`src/rtl/board_io_ctrl_if.sv`:
```
// rtl/board_io_ctrl_if.sv - signal bundle between host logic (master) and board_io_ctrl (slave)
interface board_io_ctrl_if #(
  parameter int N_SW     = 16,
  parameter int N_BTN    = 4,
  parameter int N_LED    = 16,
  parameter int N_DIGITS = 4
);
  logic [N_SW-1:0]       sw_in;
  logic [N_BTN-1:0]      btn_in;
  logic [N_SW-1:0]       sw;
  logic [N_BTN-1:0]      btn;
  logic [N_BTN-1:0]      btn_press;
  logic [N_LED-1:0]      led_value;
  logic [N_LED-1:0]      led;
  logic [4*N_DIGITS-1:0] seg_value;
  logic [N_DIGITS-1:0]   dp_value;
  logic [N_DIGITS-1:0]   digit_en;
  logic [6:0]            seg;
  logic                  dp;
  logic [N_DIGITS-1:0]   an;
  logic [N_BTN-1:0]      irq_mask;
  logic [N_BTN-1:0]      irq_clr;
  logic [N_BTN-1:0]      irq_pending;
  logic                  irq;

  modport master (
    output sw_in, btn_in, led_value, seg_value, dp_value, digit_en, irq_mask, irq_clr,
    input  sw, btn, btn_press, led, seg, dp, an, irq_pending, irq
  );

  modport slave (
    input  sw_in, btn_in, led_value, seg_value, dp_value, digit_en, irq_mask, irq_clr,
    output sw, btn, btn_press, led, seg, dp, an, irq_pending, irq
  );
endinterface

```
`src/rtl/board_io_ctrl.sv`:
```
// rtl/board_io_ctrl.sv - switch sync, button debounce, LED register, 7-seg scan, optional irq
// Optional button-event interrupt logic is enabled by defining BOARD_IO_IRQ_EN.
module board_io_ctrl #(
  parameter int N_SW            = 16,
  parameter int N_BTN           = 4,
  parameter int N_LED           = 16,
  parameter int N_DIGITS        = 4,
  parameter int DEBOUNCE_CYCLES = 1000000,
  parameter int SCAN_CYCLES     = 100000
) (
  input  logic             clk,
  input  logic             rst,
  board_io_ctrl_if.slave   io
);
  localparam int CNT_W = $clog2(DEBOUNCE_CYCLES);
  localparam int PRE_W = (SCAN_CYCLES > 1) ? $clog2(SCAN_CYCLES) : 1;
  localparam int IDX_W = (N_DIGITS > 1) ? $clog2(N_DIGITS) : 1;
  localparam logic [CNT_W-1:0] CNT_LAST = CNT_W'(DEBOUNCE_CYCLES - 1);
  localparam logic [PRE_W-1:0] PRE_LAST = PRE_W'(SCAN_CYCLES - 1);
  localparam logic [IDX_W-1:0] IDX_LAST = IDX_W'(N_DIGITS - 1);

  logic [N_SW-1:0]     sw_meta, sw_sync;
  logic [N_BTN-1:0]    btn_meta, btn_sync;
  logic [N_BTN-1:0]    btn_q, press_q;
  logic [CNT_W-1:0]    cnt [N_BTN];
  logic [N_LED-1:0]    led_q;
  logic [PRE_W-1:0]    pre;
  logic [IDX_W-1:0]    idx;
  logic [6:0]          seg_q;
  logic                dp_q;
  logic [N_DIGITS-1:0] an_q;

  always_ff @(posedge clk) begin
    if (rst) begin
      sw_meta  <= '0;
      sw_sync  <= '0;
      btn_meta <= '0;
      btn_sync <= '0;
      led_q    <= '0;
    end else begin
      sw_meta  <= io.sw_in;
      sw_sync  <= sw_meta;
      btn_meta <= io.btn_in;
      btn_sync <= btn_meta;
      led_q    <= io.led_value;
    end
  end

  // Counter runs only while the synchronized input disagrees with the accepted level.
  always_ff @(posedge clk) begin
    if (rst) begin
      btn_q   <= '0;
      press_q <= '0;
      for (int i = 0; i < N_BTN; i++) cnt[i] <= '0;
    end else begin
      for (int i = 0; i < N_BTN; i++) begin
        press_q[i] <= 1'b0;
        if (btn_sync[i] == btn_q[i]) begin
          cnt[i] <= '0;
        end else if (cnt[i] == CNT_LAST) begin
          cnt[i]     <= '0;
          btn_q[i]   <= btn_sync[i];
          press_q[i] <= btn_sync[i];
        end else begin
          cnt[i] <= cnt[i] + CNT_W'(1);
        end
      end
    end
  end

  always_ff @(posedge clk) begin
    if (rst) begin
      pre <= '0;
      idx <= '0;
    end else if (pre == PRE_LAST) begin
      pre <= '0;
      idx <= (idx == IDX_LAST) ? '0 : idx + IDX_W'(1);
    end else begin
      pre <= pre + PRE_W'(1);
    end
  end

  logic [3:0]          nib;
  logic                en_cur;
  logic [6:0]          hex_seg;
  logic [N_DIGITS-1:0] an_next;

  // Decode is combinational from live inputs so value changes show up on the next edge.
  always_comb begin
    nib     = io.seg_value[idx*4 +: 4];
    en_cur  = io.digit_en[idx];
    an_next = '1;
    if (en_cur) an_next[idx] = 1'b0;
    case (nib)
      4'h0:    hex_seg = 7'b1000000;
      4'h1:    hex_seg = 7'b1111001;
      4'h2:    hex_seg = 7'b0100100;
      4'h3:    hex_seg = 7'b0110000;
      4'h4:    hex_seg = 7'b0011001;
      4'h5:    hex_seg = 7'b0010010;
      4'h6:    hex_seg = 7'b0000010;
      4'h7:    hex_seg = 7'b1111000;
      4'h8:    hex_seg = 7'b0000000;
      4'h9:    hex_seg = 7'b0010000;
      4'hA:    hex_seg = 7'b0001000;
      4'hB:    hex_seg = 7'b0000011;
      4'hC:    hex_seg = 7'b1000110;
      4'hD:    hex_seg = 7'b0100001;
      4'hE:    hex_seg = 7'b0000110;
      default: hex_seg = 7'b0001110;
    endcase
  end

  always_ff @(posedge clk) begin
    if (rst) begin
      seg_q <= '1;
      dp_q  <= 1'b1;
      an_q  <= '1;
    end else begin
      an_q  <= an_next;
      seg_q <= en_cur ? hex_seg : 7'h7F;
      dp_q  <= en_cur ? ~io.dp_value[idx] : 1'b1;
    end
  end

  assign io.sw        = sw_sync;
  assign io.btn       = btn_q;
  assign io.btn_press = press_q;
  assign io.led       = led_q;
  assign io.seg       = seg_q;
  assign io.dp        = dp_q;
  assign io.an        = an_q;

`ifdef BOARD_IO_IRQ_EN
  logic [N_BTN-1:0] pend_q;
  logic             irq_q;

  // OR-ing the press in after the clear makes a new event win over a same-cycle clear.
  always_ff @(posedge clk) begin
    if (rst) begin
      pend_q <= '0;
      irq_q  <= 1'b0;
    end else begin
      pend_q <= (pend_q & ~io.irq_clr) | press_q;
      irq_q  <= |(pend_q & io.irq_mask);
    end
  end

  assign io.irq_pending = pend_q;
  assign io.irq         = irq_q;
`else
  logic unused_irq_inputs;
  assign unused_irq_inputs = ^{io.irq_mask, io.irq_clr};
  assign io.irq_pending    = '0;
  assign io.irq            = 1'b0;
`endif
endmodule

```
`src/flat_wrapper.sv`:
```
// flat-port wrapper written by rule: the top's interface ports become plain ports
module board_io_ctrl_flat 
#(
  parameter int N_SW            = 16,
  parameter int N_BTN           = 4,
  parameter int N_LED           = 16,
  parameter int N_DIGITS        = 4,
  parameter int DEBOUNCE_CYCLES = 1000000,
  parameter int SCAN_CYCLES     = 100000
)
  (clk, rst, io_sw_in, io_btn_in, io_led_value, io_seg_value, io_dp_value, io_digit_en, io_irq_mask, io_irq_clr, io_sw, io_btn, io_btn_press, io_led, io_seg, io_dp, io_an, io_irq_pending, io_irq);
  board_io_ctrl_if #(.N_SW(N_SW), .N_BTN(N_BTN), .N_LED(N_LED), .N_DIGITS(N_DIGITS)) io_i ();
  input  logic clk;
  input  logic rst;
  input wire logic [$bits(io_i.sw_in)-1:0] io_sw_in;
  input wire logic [$bits(io_i.btn_in)-1:0] io_btn_in;
  input wire logic [$bits(io_i.led_value)-1:0] io_led_value;
  input wire logic [$bits(io_i.seg_value)-1:0] io_seg_value;
  input wire logic [$bits(io_i.dp_value)-1:0] io_dp_value;
  input wire logic [$bits(io_i.digit_en)-1:0] io_digit_en;
  input wire logic [$bits(io_i.irq_mask)-1:0] io_irq_mask;
  input wire logic [$bits(io_i.irq_clr)-1:0] io_irq_clr;
  output wire logic [$bits(io_i.sw)-1:0] io_sw;
  output wire logic [$bits(io_i.btn)-1:0] io_btn;
  output wire logic [$bits(io_i.btn_press)-1:0] io_btn_press;
  output wire logic [$bits(io_i.led)-1:0] io_led;
  output wire logic [$bits(io_i.seg)-1:0] io_seg;
  output wire logic [$bits(io_i.dp)-1:0] io_dp;
  output wire logic [$bits(io_i.an)-1:0] io_an;
  output wire logic [$bits(io_i.irq_pending)-1:0] io_irq_pending;
  output wire logic [$bits(io_i.irq)-1:0] io_irq;
  assign io_i.sw_in = io_sw_in;
  assign io_i.btn_in = io_btn_in;
  assign io_i.led_value = io_led_value;
  assign io_i.seg_value = io_seg_value;
  assign io_i.dp_value = io_dp_value;
  assign io_i.digit_en = io_digit_en;
  assign io_i.irq_mask = io_irq_mask;
  assign io_i.irq_clr = io_irq_clr;
  assign io_sw = io_i.sw;
  assign io_btn = io_i.btn;
  assign io_btn_press = io_i.btn_press;
  assign io_led = io_i.led;
  assign io_seg = io_i.seg;
  assign io_dp = io_i.dp;
  assign io_an = io_i.an;
  assign io_irq_pending = io_i.irq_pending;
  assign io_irq = io_i.irq;
  board_io_ctrl #(.N_SW(N_SW), .N_BTN(N_BTN), .N_LED(N_LED), .N_DIGITS(N_DIGITS), .DEBOUNCE_CYCLES(DEBOUNCE_CYCLES), .SCAN_CYCLES(SCAN_CYCLES)) u_core (.clk(clk), .rst(rst), .io(io_i));
endmodule
```
`config.mk`:
```
export PLATFORM = asap7
export DESIGN_NAME = board_io_ctrl_flat
export DESIGN_NICKNAME = d
export VERILOG_FILES = /design/src/rtl/board_io_ctrl_if.sv /design/src/rtl/board_io_ctrl.sv /design/src/flat_wrapper.sv
export SDC_FILE = /design/constraint.sdc
export NUM_CORES = 1
export LEC_CHECK = 0
export BUFFER_PORTS_ARGS = -buffer_cell BUFx2_ASAP7_75t_R
export CAP_MARGIN = 30
export CORE_MARGIN = 2
export CORE_UTILIZATION = 35
export CORNER = BC
export DETAILED_ROUTE_END_ITERATION = 7
export GPL_TIMING_DRIVEN = 0
export SYNTH_ARGS = -nofsm -noshare
export SYNTH_HDL_FRONTEND = slang
export SYNTH_SLANG_ARGS = --single-unit
export TNS_END_PERCENT = 1
```
`constraint.sdc`:
```
# times in ps, capacitances in fF
create_clock -name clk -period 265 [get_ports clk]
set_input_delay 0 -clock clk [delete_from_list [all_inputs] [get_ports clk]]
set_output_delay 0 -clock clk [all_outputs]
set_load 0.5 [all_outputs]
```
==> run summary, run 1 <==
Outcome - complete, no violations
Wire length on M2 - 843 µm
Tmin final - 242 ps
Setup_tns - 0 ps
Drt wl/cell - 1.79 µm
Sink Count - 175
Max capacitance violation total - 0
Via/cell ratio - 5.99
Antenna cells - 0
Clk Latency, worst-skew pair - 64 ps
Starting DRT DRC Count - 133
Gr usage total - 0.0596
Post_cts resized - 0
Site Rows - 62
Post-synthesis average cell area - 0.138 µm²
Post-synth top area share - 0.498
Static Leak - 84.0 nW
Power density over the cells - 15,800 nW/µm²
Buffers on Ports - 113
CTS tree - built
First-pass DRT Iterations - 4
Largest area contributor in the netlist - DFFHQNx1
Worst Path Required - 323 ps
Register area share after synthesis - 0.498
Flops & latches, synth - 175
Slew Limit Fails - 0
Startpoint types - flop
Worst min path class - input port to flop
CP endpoint - u_core.cnt[3][8]
Worst r2r src - u_core.cnt[3][0]
P&R area growth vs syn - 32.8%
Worst slew pin tran - 63.3 ps
CTS Hold Bufs - 204
RR Endpoint - u_core.cnt[3][8]
WP data arrival - 300 ps
Total core area - 285 µm²
Final ANT Viol Nets - 0
Crit path from - u_core.cnt[3][0]
Commonest cells in the netlist - DFFHQNx1, INVx1, AND2x2
Total CTS buffers - 17
Vias in the first global route - 7,284
Crit Path Class - flop to flop
M3 wire length - 1080 µm
Main area contributors after synthesis - DFFHQNx1, AND2x2, AND3x1
Worst-path clk slew - 16 ps
Clock buffer depth - 2
Fraction of registers with async set/reset - 0
Die Width - 21.1 µm
Clock skew - 4.88 ps
RSZ-0062 raised after global routing - no
Most frequent cell after synthesis - DFFHQNx1
Drt drc - 0
Final HPWL DP - 1480 µm
Root Driver - BUFx4
Final Power - 0.00216 W
Max stage delay on crit path - 49 ps
M4 WL - 138 µm
Max VDD drop - 4.80 mV
Vias - 7,372
R2R cell count - 7
Crit end category - flop
Final Cycle Share - 0.914
# setup viols final - 0
Post-Syn Area - 102 µm²
Routed WL - 2200 µm
Warnings from Yosys - 1
Synth Flop Type - DFFHQNx1
Initial Util - 0.360
CP max-delay cell - DFFHQNx1
Die area - 446 µm²
Post-CTS setup buffers - 0
Total gr overflow - 0
Global-route wire length before repair - 3480 µm
I/O pin total - 127
Hold Fails Final Rpt - 0
WP depth - 7
Share of layout cells above drive strength 1 - 0.487
Max Freq - 4.13 GHz
Largest net degree at the start of global routing - 17
Critical path fanouts, max - 10
Die Span Y - 21.1 µm
CP delay by family, top - simple AND/OR/NAND/NOR gates
Nets - 1,163
Synthesized instance count - 744
H-tree levels - 4
Library cells used by synthesis - 30
Buf/Inv on CP - 2
FF-to-FF setup slack - 23 ps
Slew Limit Headroom - 0.802
Crit-path cells - OR5x1 -> BUFx3 -> NOR2x1 -> AND4x1 -> NOR3x1 -> BUFx2 -> AND2x2
GPL Wtd Cong - 0.535
worst min path at each step:
stage,cells after the start,startpoint,to,slack (ps)
floorplan,1,io_btn_in[0],u_core.btn_meta[0],2
global placement,2,io_sw_in[0],u_core.sw_meta[0],14
detailed placement,2,io_led_value[15],u_core.io.led[15],14
CTS,5,io_sw_in[12],u_core.sw_meta[12],-16
global route,5,io_seg_value[10],u_core.io.seg[4],0.4
finish,6,rst,u_core.io.btn_press[0],3
report_power, final:
group	leakage, nW	switching [W]	internal (W)
Combinational	50.3	0.0000653	0.000112
Sequential	28.2	0.0000102	0.00101
Clock	5.44	0.000420	0.000538
Total	84.0	0.000496	0.00166
per-stage QoR:
stage / area (µm²) / cells / hold slack (ps) / setup slack (ps) / utilization
6_report: 136 / 1230 / 2.61 / 22.9 / 0.478
3_5_place_dp: 115 / 985 / 13.9 / 25.4 / 0.402
5_1_grt: 136 / 1230 / 0.396 / 12.5 / 0.478
2_1_floorplan: 103 / 748 / 2.15 / 36.9 / -
3_3_place_gp: 115 / 985 / 13.8 / 26.1 / 0.402
4_1_cts: 135 / 1221 / -16.3 / 22.8 / 0.476
worst register-to-register path, stage delays in order (launching register included):
cell and delay [ps]:
DFFHQNx1 49, OR5x1 33, BUFx3 19, NOR2x1 11
AND4x1 33, NOR3x1 36, BUFx2 36, AND2x2 21
sequential cells by signal (all words and copies together) (netlist names):
register	count
u_core.io.an	4
u_core.io.dp	1
u_core.idx	2
u_core.io.btn	4
u_core.sw_meta	16
u_core.btn_sync	4
u_core.io.led	16
u_core.io.btn_press	4
u_core.btn_meta	4
u_core.io.seg	7
u_core.pre	17
u_core.io.sw	16
u_core.cnt	80
placed cells by master, fill, tap and decap left out, types with 20 or more instances in the layout:
cell	count
OR3x1	51
DFFHQNx1	175
INVx1	87
BUFx2	353
OR4x1	24
AND3x1	73
OR2x2	20
NOR2x1	27
NAND2x1	64
OAI21x1	20
AND2x2	74
metal layers:
| layer | share of wire | vias to the layer above | GRT usage |
|---|---|---|---|
| M3 | 0.49 | 254 | 0.122 |
| M5 | 0.061 | 0 | 0.0273 |
| M1 | - | 3151 | - |
| M2 | 0.38 | 3843 | 0.118 |
| M4 | 0.063 | 124 | 0.0230 |
| M7 | 0 | - | 0 |
| M6 | 0 | 0 | 0 |
cells by family (layout without fill, tap and decap cells):
group | after synthesis | count (layout) | synth area share
compound gates | 59 | 59 | 0.0775
xor+xnor | 27 | 27 | 0.0423
fa+ha+maj | 1 | 1 | 0.00128
buf+inv | 118 | 476 | 0.0603
flops | 175 | 175 | 0.498
other cells | 1 | 5 | 0.000427
simple gates | 363 | 363 | 0.320
area by class of cell:
cell class	instances	area, µm²
fillers	1407	149
flip-flops and latches	175	51.0
multi-input cells	450	45.2
repair buffers	326	23.8
clock buffers	23	4.83
inverters	87	3.81
well taps	124	3.62
plain buffers	31	2.38
clock inverters	9	1.22
tie cells	5	0.219
Note: power is estimated with default switching activity, not from simulation.
==> inputs of run 2 (changes only) <==
CELL_PAD_IN_SITES_DETAIL_PLACEMENT = 1   (was not set)
CELL_PAD_IN_SITES_GLOBAL_PLACEMENT = 1   (was not set)
PLACE_DENSITY_LB_ADDON = 0.1   (was not set)
==> run 2 against run 1 <==
Compared with the run above: global-route usage increased by 0.71 points; flip-flop and latch count unchanged; final cell count about the same; utilization increased by 0.14 points; sequential power about the same; worst hold slack improved by 2.4 ps; clock power increased by 5%; setup slack got worse by 3.6 ps; critical path type unchanged; largest cell class unchanged.
==> run summary, run 2 (synthesis results as in run 1) <==
Outcome - complete, no violations
Crit end category - flop
Worst min path class - input port to flop
Worst Path Required - 325 ps
I/O pin total - 127
Clock power frac - 0.456
Worst-path clk slew - 14 ps
Largest net degree at the start of global routing - 17
Seq pwr share - 0.462
Via/cell ratio - 6.16
Vias - 7,588
CP delay by family, top - simple AND/OR/NAND/NOR gates
CTS tree - built
Initial Util - 0.360
P&R area growth vs syn - 33.2%
CP max-delay cell - DFFHQNx1
Drt wl/cell - 2.01 µm
Final ANT Viol Nets - 0
Final Cycle Share - 0.927
RR Endpoint - u_core.cnt[3][8]
Sw Ratio - 0.217
Clock skew - 6.18 ps
Worst slew pin tran - 62.5 ps
Max stage delay on crit path - 49 ps
Max reg flops - 80
Site Rows - 62
Power density over the cells - 16,200 nW/µm²
Starting DRT DRC Count - 164
Comb pwr share - 0.081
Nets - 1,164
R2R cell count - 7
Crit path from - u_core.cnt[3][0]
Finished Core Util - 0.479
Setup_tns - 0 ps
Gr usage total - 0.0667
Total gr overflow - 0
WP depth - 7
Pint - 0.00173 W
Total CTS buffers - 17
Sink Count - 175
Largest Register - u_core.cnt
Clk Latency, worst-skew pair - 65 ps
CP endpoint - u_core.cnt[3][8]
Crit-path cells - OR5x1 -> BUFx3 -> NOR2x1 -> AND4x1 -> NOR3x1 -> BUFx2 -> AND2x2
Share of layout cells above drive strength 1 - 0.488
Global-route wire length before repair - 3870 µm
Antenna cells - 0
Drt drc - 0
H-tree levels - 4
Switching pwr - 0.000480 W
Die Width - 21.1 µm
Max VDD drop - 6.69 mV
First-pass DRT Iterations - 4
Root Driver - BUFx4
Pre-CTS WS - 25.5 ps
WP data arrival - 305 ps
Die Span Y - 21.1 µm
Buffers on Ports - 113
Most frequent cells in the layout - BUFx2, DFFHQNx1, INVx1
Static Leak - 84.4 nW
RSZ-0062 raised after global routing - no
FF-to-FF setup slack - 19 ps
GPL Wtd Cong - 0.555
Crit Path Class - flop to flop
Slew Limit Headroom - 0.805
Die area - 446 µm²
Setup slack after layout - 19.3 ps
Worst r2r src - u_core.cnt[3][0]
Total core area - 285 µm²
Largest regs - u_core.cnt x80, u_core.pre x17
Commonest non-fill, non-tap cell in the layout - BUFx2
Buf/Inv on CP - 2
Max Freq - 4.07 GHz
Final HPWL DP - 1670 µm
Clock buffer depth - 2
M3 wire length - 1290 µm
# setup viols final - 0
Slew Limit Fails - 0
Vias in the first global route - 7,813
Hold Fails Final Rpt - 0
Startpoint types - flop
Post_cts resized - 0
Max capacitance violation total - 0
M4 WL - 177 µm
Wire length on M2 - 897 µm
Routed WL - 2480 µm
Tmin final - 246 ps
Critical path fanouts, max - 10
==> run 2: changes by cell type in the layout (fill, tap and decap cells not counted), sizes merged <==
| cell | change |
|---|---|
| INV | -3 |
| BUF | +4 |
==> run 2: per-layer routing <==
layer | share of wire | track usage
M2 | 0.36 | 0.123
M3 | 0.52 | 0.146
M4 | 0.071 | 0.0296
M5 | 0.047 | 0.0243
M6 | 0 | 0
M7 | 0 | 0
==> run 2: how the worst min path moves through the flow <==
| stage | startpoint | endpoint | slack, ps | cells past startpoint |
|---|---|---|---|---|
| after detailed placement | io_led_value[4] | u_core.io.led[4] | 14 | 2 |
| after floorplan | io_btn_in[0] | u_core.btn_meta[0] | 2 | 1 |
| after CTS | io_btn_in[0] | u_core.btn_meta[0] | -17 | 5 |
| final | rst | u_core.cnt[1][3] | 5 | 6 |
| after global placement | io_led_value[15] | u_core.io.led[15] | 14 | 2 |
| after global routing | io_seg_value[15] | u_core.io.seg[5] | 1 | 5 |
==> run 2: layout make-up <==
class / instances / area (µm²)
Clock inverter: 6 / 0.816
Multi-Input combinational cell: 450 / 45.2
Tap cell: 124 / 3.62
Buffer: 31 / 2.38
Clock buffer: 26 / 5.57
Timing Repair Buffer: 327 / 23.8
Sequential cell: 175 / 51.0
Fill cell: 1893 / 148
Tie cell: 5 / 0.219
Inverter: 87 / 3.81
==> run 2: timing repair <==
| item | CTS | global route |
|---|---|---|
| setup buffers | 0 | 0 |
| setup endpoints to repair | 0 | 0 |
| hold buffers | 204 | 10 |
| hold endpoints to repair | 84 | 4 |
==> run 2: power by group through the flow <==
stage / combinational (W) / sequential [W] / clock [W]
global route: 0.000189 / 0.00102 / 0.00105
floorplan: 0.0000642 / 0.00105 / 0
global placement: 0.000108 / 0.00105 / 0
finish: 0.000179 / 0.00102 / 0.00101
detailed placement: 0.000109 / 0.00105 / 0
CTS: 0.000173 / 0.00102 / 0.00102
==> run 2: stage by stage <==
stage	total power (W)	hold WS (ps)	instances	instance area (µm²)
after floorplan	0.00112	2.15	748	103
after global placement	0.00116	13.9	985	115
after detailed placement	0.00116	14.0	985	115
after CTS	0.00222	-16.7	1221	136
after global routing	0.00226	0.991	1231	136
final	0.00221	5.05	1231	136
==> run 2: worst reg2reg max path, stage delays in order, from the launching register on <==
cell,delay [ps]
DFFHQNx1,49
OR5x1,33
BUFx3,19
NOR2x1,12
AND4x1,34
NOR3x1,36
BUFx2,34
AND2x2,23
==> inputs of run 3 (changes only) <==
CORE_UTILIZATION = 45   (was 35)
==> run 3 against run 2 <==
Compared with the run above: wire length is 6.1% higher; utilization is 13 points higher; fmax is 0.40% higher; sequential power hardly changed; critical path depth stayed put; largest power group is now the clock network.
==> run summary, run 3 (synthesis results as in run 1) <==
Global-route wire length before repair - 4070 µm
Setup_tns - 0 ps
Total CTS buffers - 17
I/O pin total - 127
Final HPWL DP - 1590 µm
Routed WL - 2630 µm
Clock buffer depth - 2
Comb pwr share - 0.079
Site Rows - 55
Post_cts resized - 0
Clk Latency, worst-skew pair - 64 ps
Sink Count - 175
Max stage delay on crit path - 48 ps
Max VDD drop - 6.05 mV
Critical path fanouts, max - 10
Most frequent cells in the layout - BUFx2, DFFHQNx1, INVx1
Commonest non-fill, non-tap cell in the layout - BUFx2
Pint - 0.00182 W
Final ANT Viol Nets - 0
WP data arrival - 303 ps
Startpoint types - flop
Max Freq - 4.09 GHz
Die area - 364 µm²
Worst min path class - input port to flop
Sw Ratio - 0.209
GPL Wtd Cong - 0.565
Final Cycle Share - 0.923
Crit Path Class - flop to flop
Vias - 7,714
CP max-delay cell - DFFHQNx1
Total gr overflow - 0
Share of layout cells above drive strength 1 - 0.486
Starting DRT DRC Count - 134
Gr usage total - 0.0868
Wire length on M2 - 908 µm
Outcome - complete, no violations
# setup viols final - 0
Drt drc - 0
H-tree levels - 4
Drt wl/cell - 2.17 µm
Total core area - 223 µm²
Initial Util - 0.460
Clock power frac - 0.476
Power density over the cells - 16,800 nW/µm²
Tmin final - 245 ps
Slew Limit Headroom - 0.805
Buf/Inv on CP - 2
CTS tree - built
Post-CTS setup buffers - 0
P&R area growth vs syn - 33.2%
M3 wire length - 1400 µm
Slew Limit Fails - 0
Worst Path Required - 324 ps
Via/cell ratio - 6.35
Largest Register - u_core.cnt
Root Driver - BUFx4
Setup slack after layout - 20.3 ps
Switching pwr - 0.000481 W
Antenna cells - 0
CP delay by family, top - simple AND/OR/NAND/NOR gates
Largest regs - u_core.cnt x80, u_core.pre x17
Max capacitance violation total - 0
M4 WL - 176 µm
First-pass DRT Iterations - 6
Hold Fails Final Rpt - 0
Vias in the first global route - 8,010
Die Span Y - 19.1 µm
Crit end category - flop
Nets - 1,161
Worst-path clk slew - 14 ps
CTS Hold Bufs - 201
RSZ-0062 raised after global routing - no
# fillers - 1,673
Largest net degree at the start of global routing - 17
Seq pwr share - 0.445
Finished Core Util - 0.612
Crit-path cells - OR5x1 -> BUFx3 -> NOR2x1 -> AND4x1 -> NOR3x1 -> BUFx2 -> AND2x2
Max reg flops - 80
Worst slew pin tran - 62.5 ps
Pre-CTS WS - 25.6 ps
Die Width - 19.1 µm
Static Leak - 85.0 nW
Clock skew - 4.58 ps
Buffers on Ports - 113
## run 3: cell types whose count changed in the layout (fill, tap and decap cells not counted), sizes merged
cell,before,now
INV,92,90
BUF,384,383
## run 3: cell type report
cell class | instances | area (µm²) | area share
Sequential cell | 175 | 51.0 | 0.374
Multi-Input combinational cell | 450 | 45.2 | 0.331
Timing Repair Buffer | 324 | 23.6 | 0.173
Clock buffer | 28 | 6.36 | 0.0466
Inverter | 87 | 3.81 | 0.0279
Tap cell | 110 | 3.21 | 0.0235
Buffer | 31 | 2.38 | 0.0174
Clock inverter | 4 | 0.656 | 0.00481
Tie cell | 5 | 0.219 | 0.00160
## run 3: path summary, 6_finish.rpt
check,startpoint,endpoint,slack [ps],depth (start not counted)
min,io_dp_value[0],u_core.io.dp,4,6
max,u_core.cnt[3][0],u_core.cnt[3][10],20,7
max reg2reg,u_core.cnt[3][0],u_core.cnt[3][10],20,7
min reg2reg,u_core.btn_meta[1],u_core.btn_sync[1],32,1
## run 3: power groups by stage
stage / clock network (W) / logic [W] / registers (W)
2_1_floorplan: 0 / 0.0000642 / 0.00105
3_3_place_gp: 0 / 0.000106 / 0.00105
3_5_place_dp: 0 / 0.000108 / 0.00105
4_1_cts: 0.00110 / 0.000171 / 0.00102
5_1_grt: 0.00113 / 0.000189 / 0.00102
6_report: 0.00109 / 0.000181 / 0.00102
## run 3: per-stage QoR
| step | hold WS (ps) | power [W] | cells | area [µm²] |
|---|---|---|---|---|
| finish | 3.53 | 0.00230 | 1214 | 136 |
| global route | 2.59 | 0.00234 | 1214 | 136 |
| CTS | -16.7 | 0.00229 | 1204 | 136 |
| detailed placement | 13.9 | 0.00116 | 971 | 114 |
| global placement | 13.8 | 0.00116 | 971 | 114 |
| floorplan | 2.15 | 0.00112 | 748 | 103 |
## run 3: worst register-to-register path: stages (launching register included)
cell      delay [ps]
DFFHQNx1          48
OR5x1             33
BUFx3             19
NOR2x1            12
AND4x1            34
NOR3x1            37
BUFx2             35
AND2x2            22
## run 3: metal layers
metal / vias to the layer above / global-route usage / part of all wire
M2: 4122 / 0.157 / 0.35
M4: 118 / 0.0321 / 0.067
M5: 0 / 0.0320 / 0.056
M1: 3147 / - / -
M6: 0 / 0 / 0
M3: 327 / 0.198 / 0.53
M7: - / 0 / 0
